## src/rtl/pc_fetch_unit.sv

```systemverilog
// Instruction fetch: owns the PC, reads a 1-cycle-latency instruction memory and queues words with their PCs.
// Latency: a request in cycle C shows up as inst_valid in cycle C+2; first valid in the 4th cycle after reset.
// Backpressure: inst_ready=0 lets the 2-entry buffer fill; fetch stalls while buffer plus in-flight word reach DEPTH.
// Optional FETCH_STATS_EN adds saturating fetch_count / redirect_count outputs.
module pc_fetch_unit #(
    parameter logic [15:0] RESET_PC = 16'd9,
    parameter logic [15:0] PC_STEP  = 16'd2,
    parameter int          DEPTH    = 2
) (
    input  logic        clk,
    input  logic        reset,
    output logic        imem_req,
    output logic [15:0] imem_addr,
    input  logic [15:0] imem_rdata,
    output logic        inst_valid,
    input  logic        inst_ready,
    output logic [15:0] inst_data,
    output logic [15:0] inst_pc,
    output logic [15:0] pc_next,
    input  logic        redirect_valid,
    input  logic [15:0] redirect_pc,
    input  logic        halt,
    output logic        halted
`ifdef FETCH_STATS_EN
    ,
    output logic [15:0] fetch_count,
    output logic [15:0] redirect_count
`endif
);

    typedef enum logic [1:0] {
        IDLE   = 2'd0,
        FETCH  = 2'd1,
        HALTED = 2'd2
    } state_t;

    state_t      state;
    state_t      state_nxt;
    logic [15:0] pc;
    logic [15:0] tag;
    logic        inflight;
    logic [1:0]  count;
    logic        head;
    logic        tail;
    logic        issue;
    logic        room;
    logic        push;
    logic        pop;
    logic [15:0] buf_data [2];
    logic [15:0] buf_pc   [2];

    // Space check counts the word already in flight; a same-cycle pop does not free a slot.
    assign room = (count + {1'b0, inflight}) < 2'(DEPTH);
    // A response is kept unless a redirect in its arrival cycle throws it away.
    assign push = inflight && !redirect_valid;
    assign pop  = inst_valid && inst_ready;
    assign tail = head ^ count[0];

    // Next-state and issue decision; redirect beats halt, and halt is ignored once halted.
    always_comb begin
        state_nxt = state;
        issue     = 1'b0;
        case (state)
            IDLE:    state_nxt = FETCH;
            FETCH: begin
                issue = room && !halt && !redirect_valid;
                if (halt && !redirect_valid)
                    state_nxt = HALTED;
            end
            HALTED: begin
                if (redirect_valid)
                    state_nxt = FETCH;
            end
            default: state_nxt = IDLE;
        endcase
    end

    // State register.
    always_ff @(posedge clk) begin
        if (reset)
            state <= IDLE;
        else
            state <= state_nxt;
    end

    // PC, in-flight tracking and buffer occupancy; redirect flushes everything queued.
    always_ff @(posedge clk) begin
        if (reset) begin
            pc       <= RESET_PC;
            tag      <= 16'd0;
            inflight <= 1'b0;
            count    <= 2'd0;
            head     <= 1'b0;
        end else begin
            inflight <= issue;
            if (issue)
                tag <= pc;
            if (redirect_valid) begin
                pc    <= redirect_pc;
                count <= 2'd0;
            end else begin
                if (issue)
                    pc <= pc + PC_STEP;
                if (pop)
                    head <= ~head;
                case ({push, pop})
                    2'b10:   count <= count + 2'd1;
                    2'b01:   count <= count - 2'd1;
                    default: count <= count;
                endcase
            end
        end
    end

    // Buffer storage: the returning word is written at the tail together with its PC.
    always_ff @(posedge clk) begin
        if (reset) begin
            buf_data[0] <= 16'd0;
            buf_data[1] <= 16'd0;
            buf_pc[0]   <= 16'd0;
            buf_pc[1]   <= 16'd0;
        end else if (push) begin
            buf_data[tail] <= imem_rdata;
            buf_pc[tail]   <= tag;
        end
    end

    assign imem_req   = issue;
    assign imem_addr  = pc;
    assign inst_valid = (count != 2'd0);
    assign inst_data  = inst_valid ? buf_data[head] : 16'd0;
    assign inst_pc    = inst_valid ? buf_pc[head]   : 16'd0;
    assign pc_next    = inst_pc + PC_STEP;
    assign halted     = (state == HALTED);

`ifdef FETCH_STATS_EN
    // Saturating counters of accepted fetch words and redirect cycles.
    always_ff @(posedge clk) begin
        if (reset) begin
            fetch_count    <= 16'd0;
            redirect_count <= 16'd0;
        end else begin
            if (push && fetch_count != 16'hFFFF)
                fetch_count <= fetch_count + 16'd1;
            if (redirect_valid && redirect_count != 16'hFFFF)
                redirect_count <= redirect_count + 16'd1;
        end
    end
`endif

endmodule

```

## config.mk

```make
export PLATFORM = ihp-sg13g2
export DESIGN_NAME = pc_fetch_unit
export DESIGN_NICKNAME = d
export VERILOG_FILES = /design/src/rtl/pc_fetch_unit.sv
export SDC_FILE = /design/constraint.sdc
export NUM_CORES = 1
export LEC_CHECK = 0
export BUFFER_PORTS_ARGS = -buffer_cell sg13g2_buf_4
export CAP_MARGIN = 40
export CELL_PAD_IN_SITES_DETAIL_PLACEMENT = 0
export CELL_PAD_IN_SITES_GLOBAL_PLACEMENT = 2
export CORE_ASPECT_RATIO = 1.2
export CORE_MARGIN = 17
export CORE_UTILIZATION = 40
export CTS_BUF_LIST = sg13g2_buf_4 sg13g2_buf_8
export DETAILED_ROUTE_END_ITERATION = 12
export PLACE_DENSITY = 0.95
export SLEW_MARGIN = 20
export SYNTH_ARGS = -nofsm -noshare
export SYNTH_HDL_FRONTEND = slang
export SYNTH_SLANG_ARGS = --single-unit
```

## constraint.sdc

```tcl
create_clock -name clk -period 3.1 [get_ports clk]
set_clock_uncertainty 0.05 [all_clocks]
set_input_delay 0.155 -clock clk [delete_from_list [all_inputs] [get_ports clk]]
set_output_delay 0.155 -clock clk [all_outputs]
set_load 0.005 [all_outputs]
```

Word level (Yosys, flattened, before mapping)
Memory sizes are Yosys's and may differ from the RTL's. A register that Yosys moved wholly into a read port is not among the register bits.
Cells that the tools add are included.
Widths: inputs -> output; s select.
- reduce and logical (&&, ||, !) cells: 16
- muxes and demuxes: 24
- eq/ne operators: 6
- add/subtract/negate cells: 5
- order comparisons: 1
- bitwise operators: 3
- operator list (operator ; count):
    $mux 16 ; 6
    $add 16x2->16 const B ; 2
    $reduce_or 16->1 ; 2
    $mux 1 ; 14
    $pmux 2 s3 ; 1
    $reduce_bool 2->1 ; 3
    $logic_and 1x1->1 ; 5
    $eq 2x1->1 const B ; 2
    $eq 2x2->1 const B ; 2
    $mux 2 ; 2
    $ne 2x2->1 const B ; 2
    $pmux 2 s2 ; 1
    $reduce_and 2->1 ; 2
    $add 2x1->2 ; 1
    $add 2x1->2 const B ; 1
    $logic_not 1->1 ; 2
    $logic_not 2->1 ; 1
    $lt 2x2->1 const B ; 1
    $not 1->1 ; 2
    $reduce_or 2->1 ; 1
    $sub 2x1->2 const B ; 1
    $xor 1x1->1 ; 1
- input bits: 37
- output and inout port bits: 67
- memory bits (writable): 64
- word-level logic and storage cells: 63
- register bits after elaboration: 38
- memories: 2
- memories (name ; depth ; width ; rd ports ; clocked after memory_dff ; write ports ; RTL line ; text):
    buf_data ; 2 ; 16 ; 1 ; 1 ; 2 ; 49 ; logic [15:0] buf_data [2];
    buf_pc ; 2 ; 16 ; 1 ; 1 ; 2 ; 50 ; logic [15:0] buf_pc [2];

Logic depth before layout (Yosys ltp)
Gate-level depths: netlist of the first run.
- word-level depth: 7
- gate-level depth with buffers: 9
- gate-level depth less buffers: 6

Least setup slack after synthesis of the first run
Ideal clock, no wire load.
- path type: reg2out
- start: register (tool-made name)
- end: output port pc_next[15]
- required time: 2895 ps
- data arrival time: 1148 ps
- slack: 1747 ps
- cell stages (with the launch flop): 8
- buffers on the path: 2
- cells stage by stage: dfrbpq_1 -> buf_16 -> buf_16 -> nand3b_1 -> a221oi_1 -> nand4_1 -> nor4_2 -> xor2_1
- RTL lines (item ; RTL line ; text):
    to (decl) ; 19 ; output logic [15:0] pc_next,

==> results of run 1 <==
==> sequential cells by signal (all words and copies together), names as in the netlist, named ones only <==
register	cells
head	1
state	2
buf_pc	32
tag	16
count	2
inflight	1
imem_addr	16
buf_data	32
==> power by group through the flow <==
stage | sequential [mW] | combinational [mW] | clock (mW)
6_report | 1.84 | 0.120 | 0.734
3_5_place_dp | 1.85 | 0.118 | 0
4_1_cts | 1.84 | 0.119 | 0.752
3_3_place_gp | 1.85 | 0.116 | 0
2_1_floorplan | 1.85 | 0.0638 | 0
5_1_grt | 1.84 | 0.134 | 0.800
==> metrics by stage <==
stage	setup WS (ns)	power (mW)	util	instances	area, um2
5_1_grt	0.678	2.77	0.517	825	12800
3_3_place_gp	1.29	1.97	0.499	799	12400
6_report	0.941	2.69	0.517	825	12800
4_1_cts	0.923	2.71	0.517	825	12800
2_1_floorplan	1.75	1.91	-	694	11000
3_5_place_dp	1.19	1.97	0.499	799	12400
==> synth_stat cells (2+ instances only) <==
master      n  area (um2)
nand4_1     7        76.2
nor3_1     12         109
o21ai_1     9        81.6
nand3b_1    6        76.2
buf_1      35         254
and2_1      7        63.5
nand2b_1   29         263
nor4_1      3        32.7
buf_4       2        29.0
a21oi_1    63         572
nor4_2      2        43.5
xor2_1      7         102
and4_1      2        29.0
buf_8       3        70.8
inv_1      14        76.2
mux2_1     73        1320
nor2b_1    74         671
buf_16      2        90.7
nand3_1    12         109
xnor2_1    11         160
dfrbpq_1  103        5050
nor2_1     14         102
buf_2       4        36.3
and3_1      5        63.5
a22oi_1     9        97.6
a221oi_1    8         116
nand2_1    65         472
or2_1       2        18.1
==> cell type report <==
cell class / instances / area share
flip-flops and latches: 103 / 0.393
multi-input cells: 426 / 0.363
repair buffers: 151 / 0.144
tie cells: 103 / 0.0582
clock buffers: 17 / 0.0312
inverters: 16 / 0.00735
clock inverters: 9 / 0.00381
==> cells by family after synthesis <==
logic type,count (synthesis)
and+or+nand+nor,244
xor gates and xnor gates,18
other,1
muxes,73
AOI/OAI and AO/OA,91
buffers and inverters,62
DFF,103
==> tightest hold or removal path, cell delays in order <==
cell and delay (ns):
buf_4 0.06, nor2b_1 0.05, nor4_1 0.04
==> path summary, 6_finish.rpt <==
kind / start / end / slack [ns] / cells after the start
min: redirect_pc[1] / imem_addr[1]$_SDFFE_PP0P_ / 0.05 / 3
min reg2reg: tag[0]$_SDFFE_PP0P_ / tag[0]$_SDFFE_PP0P_ / 0.26 / 2
max reg2reg: inflight$_SDFF_PP0_ / tag[6]$_SDFFE_PP0P_ / 1.31 / 8
max: flip-flop / pc_next[15] / 0.94 / 7
==> layer usage <==
metal	routed length (um)	part of all wire	up-vias	GRT usage
Metal1	-	-	2446	-
Metal4	183	0.0094	3	0
Metal2	10700	0.55	1975	0.180
Metal5	21	0.0011	-	0
Metal3	8650	0.44	43	0.113
==> metrics, run 1 <==
run status=finished with violations; failing checks=fanout limit; n_taps=0; CTS tree=built; initial antenna violation count=0; P_sw=405 uW; leak pwr=821 nW; Sequential Area=5050 um2; sequential fraction of the synthesis area=0.490; slowest stage delay, CP=0.38 ns; HPWL Detailed=15.7 mm; I/O pin total=104; initial drt markers=217; Switching Share=0.151; worst skew pair latency=0.23 ns; cells after synthesis=592; wire length per cell=23.7 um; Post-CTS Setup Inserts=0; Die Ht=210 um; Avg Synthesized Cell Area=17.4 um2; critical path's top delay family=simple AND/OR/NAND/NOR gates; unrepaired setup endpoints after global routing=false; largest net degree at the start of global routing=17; IR drop worst, VDD=0.00447 V; WL final=19.6 mm; hold slack=0.0473 ns; Int Pwr=2.28 mW; Cell Chain, Critical Path=buf_1 -> nand3_1 -> a221oi_1 -> nand4_1 -> nor4_2 -> xor2_1 -> buf_4; Power Dens Cells=209 nW/um2; gpl congestion=0.529; core area=24800 um2; vias per std cell=5.41; drt first pass iters=4; Max-Cap Viols=0; layout net count=855; TritonCTS buffer count=17; die width=180 um; Critical path buffers and inverters=2; Startpoint Class=flip-flop; pins over their fanout limit=1; slowest CP cell=nand4_1; crit end category=output pin; Compound-Gate Fraction of Synth Area=0.0869; post-route ant nets=0; hold crit path type=input port to flip-flop; simple-gate share of the synthesized area=0.212; multiplexer area fraction after synthesis=0.129; gr usage total=0.0713; Clk pwr share=0.273; synth warn=1; XOR/XNOR Fraction of Synth Area=0.0254; number of synthesized register bits=103; Sink Count=103; fin crit share=0.696; clk slew on worst S/H paths=0.03 ns; cts repair resizes=0; Total Die Area=37800 um2; vias=4467; cell area after synthesis=10300 um2; kind of critical path=flip-flop to output pin; Synth Flop Type=dfrbpq_1; Peak Freq=0.463 GHz; Port Buffer Count=103; final hold viol count=0; n_diodes=0; Critical Path RT=2.89 ns; part of the power in combinational logic=0.045; Reg power frac=0.683; Pins Over Slew Limit=0; first-pass GRT wire length=31.5 mm; critical path fanouts, max=8; setup TNS=0 ns; # hold bufs at CTS=0; post-synthesis cell type count=37; Setup Viol. Count Final=0; # DRC=0; Root Driver=buf_8; largest family of logic cells by synthesized area=simple AND/OR/NAND/NOR gates; fillers=1402; grt ovf=0; minimum clock period=2.16 ns; Max clock buf depth=2; Critical Path AT=1.95 ns; Slew @ Worst Pin=0.431 ns; area of the multi-input gates=4660 um2; Layout area overhead=24.8%; share of layout cells above drive strength 1=0.154; Worst slew margin=0.828; Rows=45; number of global-route vias before repair=4799; Initial Util=0.415; number of H-tree levels=4; highest-count cells in the layout ignoring fill and taps=dfrbpq_1, tiehi, buf_4
Note: power is estimated with default switching activity, not from simulation.
==> run 2, diff against run 1 <==
--- a/config.mk
+++ b/config.mk
@@ -11,10 +11,10 @@
 export CELL_PAD_IN_SITES_GLOBAL_PLACEMENT = 2
 export CORE_ASPECT_RATIO = 1.2
 export CORE_MARGIN = 17
-export CORE_UTILIZATION = 40
+export CORE_UTILIZATION = 35
 export CTS_BUF_LIST = sg13g2_buf_4 sg13g2_buf_8
 export DETAILED_ROUTE_END_ITERATION = 12
-export PLACE_DENSITY = 0.95
+export PLACE_DENSITY = 0.89
 export SLEW_MARGIN = 20
 export SYNTH_ARGS = -nofsm -noshare
 export SYNTH_HDL_FRONTEND = slang
==> constraint.sdc (replaced) <==
create_clock -name clk -period 1.9 [get_ports clk]
set_clock_uncertainty 0.05 [all_clocks]
set_input_delay 0.095 -clock clk [delete_from_list [all_inputs] [get_ports clk]]
set_output_delay 0.095 -clock clk [all_outputs]
set_load 0.005 [all_outputs]
==> metrics, run 2 (synthesis gave the netlist of run 1 again) <==
kind of critical path=flip-flop to output pin (unchanged); first-pass GRT wire length=32.4 mm (was 31.5 mm); fin crit share=0.920; worst skew pair latency=0.23 ns (about the same); Largest regs=buf_data x32, buf_pc x32 (unchanged); Peak Freq=0.572 GHz; layout net count=880 (was 855); Sequential Area=5050 um2 (unchanged); leak pwr=1040 nW (was 821 nW); run status=finished with violations (unchanged); minimum clock period=1.75 ns; fillers=1763 (was 1402); Initial Util=0.356 (was 0.415); setup TNS=0 ns (unchanged); Metal3 Usage GRT=0.106 (was 0.113); critical path fanouts, max=8 (unchanged); post-route ant nets=0 (unchanged); IR drop worst, VDD=0.00839 V (was 0.00447 V); unrepaired setup endpoints after global routing=false (unchanged); I/O pin total=104 (unchanged); # DRC=0 (unchanged); WL final=20.4 mm (was 19.6 mm); Sink Count=103 (unchanged); initial antenna violation count=0 (unchanged); failing checks=fanout limit (unchanged); largest net degree at the start of global routing=17 (unchanged); share of layout cells above drive strength 1=0.161 (was 0.154); initial drt markers=182 (was 217); Pins Over Slew Limit=0 (unchanged); vias per std cell=5.39 (was 5.41); hold slack=0.00833 ns (was 0.0473 ns); Rows=49 (was 45); Worst slew margin=0.815 (was 0.828); GR Util Metal2=0.162 (was 0.180); grt ovf=0 (unchanged); Slew @ Worst Pin=0.463 ns (was 0.431 ns); die width=191 um (was 180 um); TritonCTS buffer count=17 (unchanged); hold crit path type=input port to flip-flop (unchanged); Total Die Area=42300 um2 (was 37800 um2); number of global-route vias before repair=4976 (was 4799); Critical Path AT=1.60 ns (was 1.95 ns); wire length per cell=24.0 um (was 23.7 um); n_diodes=0 (unchanged); grt Metal4 use=0.00149 (was 0); clk slew on worst S/H paths=0.03 ns (about the same); highest-count cells in the layout ignoring fill and taps=buf_4, dfrbpq_1, tiehi (was dfrbpq_1, tiehi, buf_4); area of the multi-input gates=4670 um2 (was 4660 um2); Die Ht=222 um (was 210 um); Power Dens Cells=333 nW/um2 (was 209 nW/um2); final hold viol count=0 (unchanged); Layout area overhead=28.8% (was 24.8%); Startpoint Class=flip-flop (unchanged); Root Driver=buf_8 (unchanged); gr usage total=0.0657 (was 0.0713); pins over their fanout limit=1 (unchanged); Setup Viol. Count Final=0 (unchanged); drt first pass iters=4 (unchanged); Critical Path RT=1.75 ns (was 2.89 ns); number of H-tree levels=4 (unchanged); most common cell after layout, fill and taps aside=buf_4; gpl congestion=0.496 (was 0.529); Max clock buf depth=2 (unchanged); HPWL Detailed=16.3 mm (was 15.7 mm); r2r setup slk=0.41 ns (was 1.31 ns); vias=4585 (was 4467); CTS tree=built (unchanged); busiest metal layer after global routing=Metal2 (unchanged); crit end category=output pin (unchanged); Port Buffer Count=103 (unchanged); core area=28900 um2 (was 24800 um2); Max-Cap Viols=0 (unchanged); n_taps=0 (unchanged)
-- run 2: cell type report --
cell class                 count  share of cell area
sequential                   103               0.381
inverter                      16             0.00712
timing repair buffer         176               0.169
clock buffer                  17              0.0303
tie                          103              0.0564
clock inverter                 9             0.00370
multi-input combinational    426               0.353
-- run 2: per-layer routing --
metal,wire (um),vias to the layer above
Metal3,9040,52
Metal4,427,0
Metal5,0,-
Metal1,-,2497
Metal2,11000,2036
-- run 2: power by group --
group	switching, mW	total (mW)	internal, mW
logic	0.108	0.221	0.113
registers	0.0278	3.00	2.97
clock network	0.526	1.19	0.667
-- run 2: per-stage QoR --
step | std cells | setup slack, ns | total power, mW | area, um2 | utilization
after floorplan | 694 | 0.607 | 3.12 | 11000 | -
after global placement | 804 | 0.363 | 3.22 | 12500 | 0.432
after detailed placement | 804 | 0.262 | 3.22 | 12500 | 0.432
after CTS | 839 | 0.000677 | 4.44 | 13100 | 0.452
after global routing | 850 | 0.00121 | 4.55 | 13300 | 0.459
final | 850 | 0.152 | 4.41 | 13300 | 0.459
-- run 2: final timing paths --
kind                                          start               endpoint  cells past startpoint
worst min-delay path                 redirect_valid  count[1]$_SDFFE_PP0P_                      2
worst min register to register  tag[4]$_SDFFE_PP0P_    tag[4]$_SDFFE_PP0P_                      2
worst max-delay path                      flip-flop            pc_next[15]                      8
worst max register to register  inflight$_SDFF_PP0_   tag[11]$_SDFFE_PP0P_                      7
-- run 2: timing repair --
item / 4_1_cts / 5_1_grt
setup buffers: 0 / 2
hold buffers: 9 / 9
resized for setup: 0 / 5
endpoints found under the setup margin: 0 / 6
hold endpoints to repair: 14 / 17
-- run 2: critical path, cell delays in order, from the launching register on --
cell and delay, ns:
dfrbpq_1 0.24, buf_1 0.17, mux2_1 0.14, and3_1 0.17
nand4_1 0.13, buf_4 0.12, nor4_2 0.15, xor2_1 0.14
buf_4 0.11
==> run 3, diff against run 2 <==
==> constraint.sdc (replaced) <==
create_clock -name clk -period 1.45 [get_ports clk]
set_clock_uncertainty 0.05 [all_clocks]
set_input_delay 0.0725 -clock clk [delete_from_list [all_inputs] [get_ports clk]]
set_output_delay 0.0725 -clock clk [all_outputs]
set_load 0.005 [all_outputs]
==> metrics, run 3 (synthesis gave the netlist of run 1 again) <==
Max-Cap Viols=0 (unchanged); CP Depth=9 (was 8); WL Metal2=11.7 mm (was 11.0 mm); number of H-tree levels=4 (unchanged); final hold viol count=0 (unchanged); wire length per cell=23.7 um (was 24.0 um); vias=4723 (was 4585); utilization after layout=0.473 (was 0.459); Largest regs=buf_data x32, buf_pc x32 (unchanged); run status=finished with violations (unchanged); fin crit share=1.15; post-route ant nets=0 (unchanged); Startpoint Class=flip-flop (unchanged); Root Driver=buf_8 (unchanged); # DRC=0 (unchanged); initial drt markers=154 (was 182); final worst slack=-0.212 ns (was 0.152 ns); gr usage total=0.0673 (was 0.0657); initial antenna violation count=0 (unchanged); Metal4 wire len=447 um (was 427 um); Initial Util=0.356 (unchanged); Layout area overhead=32.9% (was 28.8%); RR Startpoint=inflight$_SDFF_PP0_ (unchanged); share of layout cells above drive strength 1=0.182 (was 0.161); Metal3 Wirelength=8.83 mm (was 9.04 mm); Critical Path AT=1.54 ns (was 1.60 ns); critical path's top delay family=buffers and inverters (was simple AND/OR/NAND/NOR gates); critical path fanouts, max=7 (was 8); WL final=21.0 mm (was 20.4 mm); most common cell after layout, fill and taps aside=buf_4 (unchanged); Pins Over Slew Limit=0 (unchanged); top sig layer=Metal4 (unchanged); CTS tree=built (unchanged); min-delay src=redirect_pc[15] (was redirect_valid); Power Dens Cells=424 nW/um2 (was 333 nW/um2); Port Buffer Count=103 (unchanged); Cell Chain, Critical Path=buf_8 -> buf_8 -> nand3_1 -> a221oi_1 -> nand4_1 -> buf_2 -> nor4_2 -> xor2_1 -> buf_4 (was buf_1 -> mux2_1 -> and3_1 -> nand4_1 -> buf_4 -> nor4_2 -> xor2_1 -> buf_4); Placed Cells=829 (was 804); Critical path buffers and inverters=4 (was 3); CP most frequent cell=buf_8 (was buf_4); highest-count cells in the layout ignoring fill and taps=buf_4, tiehi, dfrbpq_1 (was buf_4, dfrbpq_1, tiehi); Peak Freq=0.602 GHz; Rows=49 (unchanged); Slew @ Worst Pin=0.290 ns (was 0.463 ns); pins over their fanout limit=1 (unchanged); depth of the most critical reg-to-reg path=7 (unchanged); vias per std cell=5.32 (was 5.39); number of global-route vias before repair=5134 (was 4976); clk slew on worst S/H paths=0.03 ns (about the same); hold slack=0.0228 ns (was 0.00833 ns); hold crit path type=input port to flip-flop (unchanged); n_taps=0 (unchanged); post-route insts no fill=887 (was 850); Die Ht=222 um (unchanged); I/O pin total=104 (unchanged); Sink Count=103 (unchanged); leak pwr=1030 nW (was 1040 nW); HPWL Detailed=16.7 mm (was 16.3 mm); Worst slew margin=0.884 (was 0.815); kind of critical path=flip-flop to output pin (unchanged); n_diodes=0 (unchanged); Max clock buf depth=2 (unchanged); grt ovf=0 (unchanged); first-pass GRT wire length=33.1 mm (was 32.4 mm); Setup Viol. Count Final=11 (was 0); minimum clock period=1.66 ns; core area=28900 um2 (unchanged); Total Die Area=42300 um2 (unchanged); Critical Path RT=1.33 ns (was 1.75 ns); unrepaired setup endpoints after global routing=true (was false); Final Cell Area=13700 um2 (was 13300 um2); placed instance area=12700 um2 (was 12500 um2); largest net degree at the start of global routing=17 (unchanged); slowest CP cell=dfrbpq_2 (was dfrbpq_1); slowest stage delay, CP=0.21 ns (was 0.24 ns); die width=191 um (unchanged); worst hold path depth=3 (was 2); TritonCTS buffer count=17 (unchanged); layout net count=917 (was 880); drt first pass iters=6 (was 4); worst skew pair latency=0.23 ns (about the same); gpl congestion=0.503 (was 0.496); failing checks=fanout limit, setup timing (was fanout limit); IR drop worst, VDD=0.00734 V (was 0.00839 V); crit end category=output pin (unchanged)
run 3: worst register-to-register path, stage by stage, from the launching register on:
cell and delay, ns:
dfrbpq_1 0.26, nand2_1 0.13, xor2_1 0.11, buf_1 0.18, a21oi_2 0.10, buf_1 0.13
and2_1 0.10, nor4_1 0.13
run 3: final cells by class:
cell class / count / area, um2
fill: 1732 / 15200
timing repair buffer: 213 / 2650
sequential: 103 / 5050
multi-input combinational: 426 / 4690
clock buffer: 17 / 401
tie: 103 / 748
clock inverter: 9 / 49.0
inverter: 16 / 94.3
run 3: power breakdown:
group / total [mW] / switching (mW) / internal [mW]
logic: 0.314 / 0.156 / 0.158
clock network: 1.57 / 0.695 / 0.874
registers: 3.92 / 0.0270 / 3.89
total: 5.80 / 0.877 / 4.92
run 3: repair_timing:
item	4_1_cts	5_1_grt
hold buffers	20	0
setup buffers	8	4
endpoints found under the hold margin	38	0
setup endpoints to repair	31	38
resized for setup	22	5
pin swaps	10	4
run 3: metrics by stage:
stage | setup TNS [ns] | worst slack, ns | power, mW
2_1_floorplan | 0 | 0.179 | 4.08
3_3_place_gp | 0 | 0.00594 | 4.22
3_5_place_dp | -0.0879 | -0.0457 | 4.23
4_1_cts | -1.41 | -0.185 | 5.84
5_1_grt | -3.35 | -0.340 | 5.98
6_report | -1.46 | -0.212 | 5.80
run 3: worst paths after layout:
kind | slack, ns | end
min reg2reg | 0.26 | tag[3]$_SDFFE_PP0P_
min | 0.02 | imem_addr[15]$_SDFFE_PP0P_
max | -0.21 | pc_next[15]
max reg2reg | 0.13 | imem_addr[1]$_SDFFE_PP0P_
run 3: per-layer routing:
metal,track usage,vias up
Metal1,-,2570
Metal2,0.173,2089
Metal3,0.102,64
Metal4,0.00245,0
Metal5,0,-
